## src/rtl/ack_bus_initiator.sv

```systemverilog
// ack_bus_initiator: module-side driver for the shared open-drain ACK bus.
// Queues local acks, arbitrates by lowest wired ID, and handshakes with the central arbiter.
`default_nettype none

module ack_bus_initiator #(
  parameter logic [1:0] SOURCE_ID      = 2'b00,
  parameter int         PEND_W         = 3,
  parameter int         TIMEOUT_CYCLES = 64,
  parameter int         TO_W           = 8
) (
  input  logic              clk,
  input  logic              rst_n,
  input  logic              ack_req_i,
  input  logic              ack_valid_n_bus,
  input  logic [1:0]        ack_id_bus,
  input  logic              ack_ready_i,
  output logic              ack_valid_n_oe,
  output logic [1:0]        ack_id_oe,
  output logic              req_o,
  output logic              busy,
  output logic [PEND_W-1:0] pending_cnt,
  output logic              ack_done,
  output logic              ack_timeout,
  output logic              ack_overflow
);

  typedef enum logic [1:0] {
    IDLE   = 2'd0,
    ASSERT = 2'd1,
    GAP    = 2'd2
  } state_t;

  localparam logic [PEND_W-1:0] PEND_MAX = {PEND_W{1'b1}};
  localparam logic [TO_W-1:0]   TO_LAST  = TO_W'(TIMEOUT_CYCLES - 1);
  localparam bit                TO_EN    = (TIMEOUT_CYCLES != 0);

  state_t          state;
  logic [TO_W-1:0] to_cnt;

  logic in_assert;
  logic grant;
  logic expire;
  logic dec;
  logic full;
  logic accept;
  logic drop;

  // The valid line and the low ID bit are observed only by the arbiter side.
  logic unused_bus_bits;
  assign unused_bus_bits = ^{ack_valid_n_bus, ack_id_bus[0]};

  always_comb begin
    in_assert = (state == ASSERT);
    grant     = in_assert & ack_ready_i;
    // Grant takes precedence over an expiring timer on the same edge.
    expire    = in_assert & TO_EN & (to_cnt == TO_LAST) & ~ack_ready_i;
    dec       = grant | expire;
    full      = (pending_cnt == PEND_MAX);
    accept    = ack_req_i & (~full | dec);
    drop      = ack_req_i & full & ~dec;
  end

  assign req_o          = in_assert;
  assign busy           = (state != IDLE);
  assign ack_valid_n_oe = in_assert;
  // Bit 1 depends only on state; bit 0 yields if a lower ID already owns bit 1.
  assign ack_id_oe[1]   = in_assert & ~SOURCE_ID[1];
  assign ack_id_oe[0]   = in_assert & ~SOURCE_ID[0] & (ack_id_bus[1] == SOURCE_ID[1]);

  always_ff @(posedge clk or negedge rst_n) begin
    if (!rst_n) begin
      state        <= IDLE;
      to_cnt       <= '0;
      pending_cnt  <= '0;
      ack_done     <= 1'b0;
      ack_timeout  <= 1'b0;
      ack_overflow <= 1'b0;
    end else begin
      ack_done     <= grant;
      ack_timeout  <= expire;
      ack_overflow <= drop;

      if (accept && !dec) begin
        pending_cnt <= pending_cnt + 1'b1;
      end else if (dec && !accept) begin
        pending_cnt <= pending_cnt - 1'b1;
      end

      case (state)
        IDLE: begin
          to_cnt <= '0;
          if ((pending_cnt != '0) || ack_req_i) begin
            state <= ASSERT;
          end
        end
        ASSERT: begin
          if (dec) begin
            state  <= GAP;
            to_cnt <= '0;
          end else begin
            to_cnt <= to_cnt + 1'b1;
          end
        end
        GAP: begin
          to_cnt <= '0;
          state  <= (pending_cnt != '0) ? ASSERT : IDLE;
        end
        default: begin
          state  <= IDLE;
          to_cnt <= '0;
        end
      endcase
    end
  end

endmodule

`default_nettype wire

```

## config.mk

```make
export PLATFORM = asap7
export DESIGN_NAME = ack_bus_initiator
export DESIGN_NICKNAME = d
export VERILOG_FILES = /design/src/rtl/ack_bus_initiator.sv
export SDC_FILE = /design/constraint.sdc
export NUM_CORES = 1
export LEC_CHECK = 0
export ABC_CLOCK_PERIOD_IN_PS = 375
export BUFFER_PORTS_ARGS = -buffer_cell BUFx4_ASAP7_75t_R
export CAP_MARGIN = 5
export CORE_ASPECT_RATIO = 1.5
export CORE_MARGIN = 1.5
export CORE_UTILIZATION = 40
export CORNER = WC
export DETAILED_ROUTE_END_ITERATION = 6
export HOLD_SLACK_MARGIN = 5.0
export PLACE_DENSITY = 0.75
export SLEW_MARGIN = 10
export SYNTH_ARGS = -nofsm -noshare
export SYNTH_HDL_FRONTEND = slang
export SYNTH_SLANG_ARGS = --single-unit
```

## constraint.sdc

```tcl
# times in ps, capacitances in fF
create_clock -name clk -period 375 [get_ports clk]
set_input_delay 0 -clock clk [delete_from_list [all_inputs] [get_ports clk]]
set_output_delay 0 -clock clk [all_outputs]
set_load 3 [all_outputs]
```

==> summary.md, run 1 <==
| Metric | Value |
|---|---|
| Seq/Total Area, Yosys | 50.86% |
| Crit Path Class | reg -> reg |
| Failing checks | setup timing |
| Max-Cap Viols | 0 |
| Worst-path clk slew | around 42 ps |
| DP HPWL | between 150 and 200 um |
| WL M3 | 111 um |
| GP Congestion | 0.4732 |
| DP Cell Count | 167 |
| Die Height | about 9.7 um |
| Largest net degree at the start of global routing | 17 |
| Synth cell types | 22 |
| DR vias | 856 |
| Register bit count reported by yosys | 16 |
| Setup tns final | -8.305 ps |
| Final Skew | between 5 and 6 ps |
| Critical Path AT | around 440 ps |
| P per Cell Area | 8578 nW/um2 |
| I/O pin total | 18 |
| Synth warnings | 1 |
| DR iter-0 viols | 11 |
| Clk sinks | 16 |
| Share of cells above drive strength 1 | 41.54% |
| Worst setup margin | -5.607 ps |
| Status | finished with violations |
| Clock latency on the worst-skew pair | 64 ps |
| Setup violators final | 2 |
| Detailed-route DRC error count | 0 |
| Most common cell after layout, fill and taps aside | BUFx2 |
| Most frequent cells in the layout | BUFx2, DFFASRHQNx1, TIEHIx1 |
| N_diodes | 0 |
| H-tree depth | 1 |
| Cell count after synthesis | 81 |
| Least-Margin Pin Slew | 103.5 ps |
| Min-delay worst type | in -> reg |
| Hold Vio Cnt, Final | 0 |
| DR WL M4 | 15 um |
| Worst Setup Start Kind | flop |
| Min Tclk post-route | between 300 and 400 ps |
| Global-route wire length before repair | 348 um |
| VDD IR-drop max | 3.399 mV |
| Relative slew slack | 67.66% |
| Core Footprint | 28.69 um2 |
| Syn avg cell area | 0.1472 um2 |
| Area delta synth->final | 42.43% |
| # fillers | between 150 and 200 |
| Non-Filler Instances | roughly 180 |
| CTS tree | done |
| Vias in the first global route | 832 |
| Top cells by area, synth | DFFASRHQNx1, AND3x1, NAND2x1 |
| CTS max path bufs | 2 |
| Wire per inst | 1.163 um |
| Register Area | around 6.1 um2 |
| Post-DR vias/cell | 4.809 |
| Total grt overflow | 0 |
| Clk root buf | BUFx2 |
| Die footprint | 72.25 um2 |
| CTS Buf Count | 3 |
| Final Cycle Share | 101.5% |
| Final WL | 207 um |
| DRT Pass-1 Iters | 2 |
| Total track usage | 3.757% |
| Yosys top cell area share | around half |
| M2 WL | about 74 um |
| Largest area contributor in the netlist | DFFASRHQNx1 |
| Die X | 7.458 um |
| Initial Util | 41.56% |
| LEAKAGE | 167.0 nW |
| Worst EP required | 437 ps |
| RSZ-0062 raised after global routing | true |
| Area occupied by multi-input gates | 5.059 um2 |
| CP endpoint kind | flop |
| Row count | 24 |
| Antenna Nets Post-Route | 0 |
| Slew Limit Fails | 0 |
| Synthesized area | between 10 and 15 um2 |
| Layout Nets | about 140 |
| Fmax | 2627 MHz |
| PortBufs | 15 |
| Max Fanout on Critical Path | 4 |
| Post-cts gate resize count | 0 |
registers in the layout, indices dropped and copies added, names as in the netlist:
name,cells
pending_cnt,3
state,2
ack_done,1
ack_overflow,1
to_cnt,8
ack_timeout,1
cells by family after synthesis:
logic type | share of synthesized area [%]
AND/OR/NAND/NOR | 28.00
flip-flops | 50.86
buffers and inverters | 6.357
AO/OA/AOI/OAI | 10.39
XOR/XNOR | 4.034
other | 0.3667
cell usage after synthesis (all sizes together):
master,instances
AND2,4
AND3,10
AND4,1
AO21,1
AO221,1
AOI21,1
BUF,3
DFFASRHQN,16
INV,12
NAND2,7
NOR2,3
NOR3,2
OA21,3
OA211,1
OA31,1
OAI21,2
OR2,4
OR3,4
OR5,1
TIEHI,1
XOR2,3
worst max-delay path: stages (launching register included):
cell and delay [ps]:
DFFASRHQNx1 99, OR5x1 94, OA31x2 50, OR2x2 42, OA211x2 54, AO21x2 39
power by group:
group	switching, mW	leakage, nW	internal, mW
clock network	0.0120	6.13	0.0134
registers	0.00479	34.1	0.0405
logic	0.0384	127	0.0364
per-stage QoR:
stage / power, mW / util (%) / worst slack (ps) / area, um2 / hold WS (ps)
floorplan: 0.09543 / - / -29.07 / 12.58 / -28.25
global placement: 0.1201 / 56.05 / 3.245 / 16.08 / 13.04
detailed placement: 0.1212 / 56.05 / -1.369 / 16.08 / 13.44
CTS: 0.1473 / 59.20 / -7.673 / 16.99 / 8.369
global route: 0.1516 / 59.20 / -11.32 / 16.99 / 10.41
finish: 0.1457 / 59.20 / -5.607 / 16.99 / 10.59
timing repair:
| item | 4_1_cts | 5_1_grt |
|---|---|---|
| cloned | 0 | 0 |
| pin swaps | 1 | 1 |
| endpoints found under the setup margin | 3 | 6 |
| hold endpoints to repair | 19 | 0 |
| hold buffers | 7 | 0 |
| setup buffers | 0 | 0 |
area by class of cell:
cell class	instances	share of cell area (%)
Sequential cell	16	35.71
Inverter	12	3.090
Clock buffer	4	2.318
Multi-Input combinational cell	49	29.79
Timing Repair Buffer	33	16.74
Tap cell	48	8.240
Tie cell	16	4.120
layer usage:
metal	vias to the layer above	global-route usage (%)	part of all wire, %
M7	-	0	0
M6	0	0	0
M5	0	1.538	2.4
M4	8	1.002	7.2
M3	45	8.407	54
M2	460	7.196	36
M1	343	-	-
worst paths after layout:
kind | from | end | slack [ps] | cells after the start
min in group asynchronous | rst_n | pending_cnt[2]$_DFFE_PN0P_ | 15 | 4
max reg2reg | to_cnt[1]$_DFF_PN0_ | pending_cnt[0]$_DFFE_PN0P_ | -6 | 5
min | ack_ready_i | to_cnt[3]$_DFF_PN0_ | 11 | 4
max in group asynchronous | rst_n | to_cnt[4]$_DFF_PN0_ | 324 | 4
min reg2reg | state[0]$_DFFE_PN0P_ | ack_done$_DFF_PN0_ | 107 | 2
max | to_cnt[1]$_DFF_PN0_ | pending_cnt[0]$_DFFE_PN0P_ | -6 | 5
No activity file was read; power rests on OpenSTA's default activity.
==> run 2, diff against run 1 <==
--- a/config.mk
+++ b/config.mk
@@ -12,6 +12,7 @@
 export CORE_MARGIN = 1.5
 export CORE_UTILIZATION = 40
 export CORNER = WC
+export CTS_BUF_LIST = BUFx4_ASAP7_75t_R
 export DETAILED_ROUTE_END_ITERATION = 6
 export HOLD_SLACK_MARGIN = 5.0
 export PLACE_DENSITY = 0.75
==> summary.md, run 2 (synthesized netlist as in run 1, its figures left out) <==
| Metric | Value |
|---|---|
| Status | finished with violations |
| Failing checks | setup timing |
| Worst setup margin | -4.049 ps (+1.558 ps) |
| Crit path cell chain | OR5x1 -> OA31x2 -> OR2x2 -> OA211x2 -> AO21x2 |
| CP endpoint kind | flop |
| Crit Path Class | reg -> reg |
| Most frequent cells in the layout | BUFx4, BUFx2, DFFASRHQNx1, TIEHIx1, INVx1 |
| WL M3 | 110 um (-0.90%) |
| Global-route wire length before repair | 347 um (-0.29%) |
| Final Cycle Share | 101.1% (-0.42 points) |
| RR Startpoint | to_cnt[1]$_DFF_PN0_ |
| VDD IR-drop max | 3.585 mV (+5.5%) |
| Initial Util | 41.56% (unchanged) |
| DR vias | 845 (-1.3%) |
| Least-Margin Pin Slew | 103.5 ps (+0.05621 ps) |
| Crit path max-delay family | compound AO/OA/AOI/OAI gates |
| Die Height | 9.687 um (unchanged) |
| Wire per inst | 1.152 um (-0.97%) |
| Hold path startpoint | ack_ready_i |
| Post-DP Area | 16.08 um2 (unchanged) |
| Max Fanout on Critical Path | 4 (unchanged) |
| PortBufs | 15 (unchanged) |
| CTS tree | done |
| CTS Buf Count | 3 (unchanged) |
| P per Cell Area | 8503 nW/um2 (-0.88%) |
| N_diodes | 0 (unchanged) |
| Worst-path clk slew | 28 ps (-14 ps) |
| Die X | 7.458 um (unchanged) |
| Max reg flops | 8 (unchanged) |
| Hold Vio Cnt, Final | 0 (unchanged) |
| Area delta synth->final | 42.18% |
| RSZ-0062 raised after global routing | true |
| DRT Pass-1 Iters | 2 (unchanged) |
| Core Footprint | 28.69 um2 (unchanged) |
| Total grt overflow | 0 (unchanged) |
| Largest registers | to_cnt (8), pending_cnt (3), state (2) |
| Vias in the first global route | 831 (-0.12%) |
| Critical path origin | to_cnt[1]$_DFF_PN0_ |
| Final Skew | 3.439 ps (-2.412 ps) |
| Max-Cap Viols | 0 (unchanged) |
| Worst path max stage delay | 94 ps (-5 ps) |
| CP Depth | 5 (unchanged) |
| Worst path slowest cell | DFFASRHQNx1 |
| Fmax | 2638 MHz (+0.41%) |
| Detailed-route DRC error count | 0 (unchanged) |
| Relative slew slack | 67.64% (about the same) |
| Clk sinks | 16 (unchanged) |
| Clk root buf | BUFx4 |
| Worst EP required | 441 ps (+5 ps) |
| Post-DR vias/cell | 4.747 (-1.3%) |
| Slew Limit Fails | 0 (unchanged) |
| Setup violators final | 1 (-1) |
| Min-delay worst type | in -> reg |
| Final instance area | 16.96 um2 (-0.17%) |
| Min Tclk post-route | 379.0 ps (-1.558 ps) |
| Post-cts gate resize count | 0 (unchanged) |
| M2 WL | 74 um (unchanged) |
| DP HPWL | 171.3 um (unchanged) |
| I/O pin total | 18 (unchanged) |
| Antenna Nets Post-Route | 0 (unchanged) |
| H-tree depth | 1 (unchanged) |
| Post-CTS setup buffer count | 0 (unchanged) |
| Worst Setup Start Kind | flop |
| Layout Nets | 138 (unchanged) |
| Worst Path Buf+Inv | 0 (unchanged) |
| Largest net degree at the start of global routing | 17 (unchanged) |
| Biggest register | to_cnt |
| Depth of the worst register-to-register path | 5 (unchanged) |
| End-of-flow core utilization | 59.10% (-0.10 points) |
| LEAKAGE | 166.6 nW (-0.28%) |
| DR iter-0 viols | 16 (+5) |
| Total track usage | 3.747% (-0.0099 points) |
| Share of cells above drive strength 1 | 41.54% (unchanged) |
| Critical Path AT | 445 ps (+3 ps) |
| CTS max path bufs | 2 (unchanged) |
| GP Congestion | 0.4732 (unchanged) |
| Die footprint | 72.25 um2 (unchanged) |
| Row count | 24 (unchanged) |
| Clock latency on the worst-skew pair | 71 ps (+7 ps) |
| Hold depth | 4 (unchanged) |
| Final WL | 205 um (-0.97%) |
| DR WL M4 | 14 um (-6.7%) |
-- run 2: layer usage --
layer | global-route usage, % | vias up | part of all wire (%)
M7 | 0 | - | 0
M6 | 0 | 0 | 0
M5 | 1.361 | 0 | 2.4
M4 | 1.169 | 8 | 6.8
M3 | 8.407 | 38 | 54
M2 | 7.146 | 456 | 36
M1 | - | 343 | -
-- run 2: area by class of cell --
| type | count | area (um2) |
|---|---|---|
| inverter | 12 | 0.5249 |
| tie | 16 | 0.6998 |
| clock buffer | 3 | 0.3062 |
| multi-input combinational | 49 | 5.059 |
| fill | 166 | 11.74 |
| timing repair buffer | 33 | 2.843 |
| clock inverter | 1 | 0.05832 |
| tap | 48 | 1.400 |
| sequential | 16 | 6.065 |
-- run 2: final timing paths --
path | endpoint | slack (ps)
max | pending_cnt[0]$_DFFE_PN0P_ | -4
min | to_cnt[3]$_DFF_PN0_ | 8
max reg2reg | pending_cnt[0]$_DFFE_PN0P_ | -4
min reg2reg | ack_done$_DFF_PN0_ | 108
max in group asynchronous | to_cnt[4]$_DFF_PN0_ | 332
min in group asynchronous | pending_cnt[2]$_DFFE_PN0P_ | 12
-- run 2: where the power goes --
part	leakage, nW	total (mW)	switching, mW	internal, mW
Combinational	127	0.0750	0.0384	0.0364
Clock	5.66	0.0238	0.0120	0.0118
Sequential	34.1	0.0454	0.00476	0.0406
-- run 2: worst min-delay path, delay by kind of cell --
kind,cells,cell delay (ps)
buffers and inverters,2,40
AND/OR/NAND/NOR,2,63
-- run 2: stage by stage --
stage | instances | setup WS (ps) | hold WS (ps) | TNS [ps] | total power [mW]
2_1_floorplan | 96 | -29.07 | -28.25 | -74.77 | 0.09543
3_3_place_gp | 167 | 3.245 | 13.04 | 0 | 0.1201
3_5_place_dp | 167 | -1.369 | 13.44 | -1.369 | 0.1212
4_1_cts | 178 | -4.342 | 6.091 | -4.342 | 0.1461
5_1_grt | 178 | -8.870 | 9.190 | -17.39 | 0.1505
6_report | 178 | -4.049 | 8.118 | -4.049 | 0.1442
-- run 2: what timing repair did --
action,CTS,global route
hold buffers,7,0
setup endpoints to repair,2,6
pin swaps,1,1
hold endpoints to repair,19,0
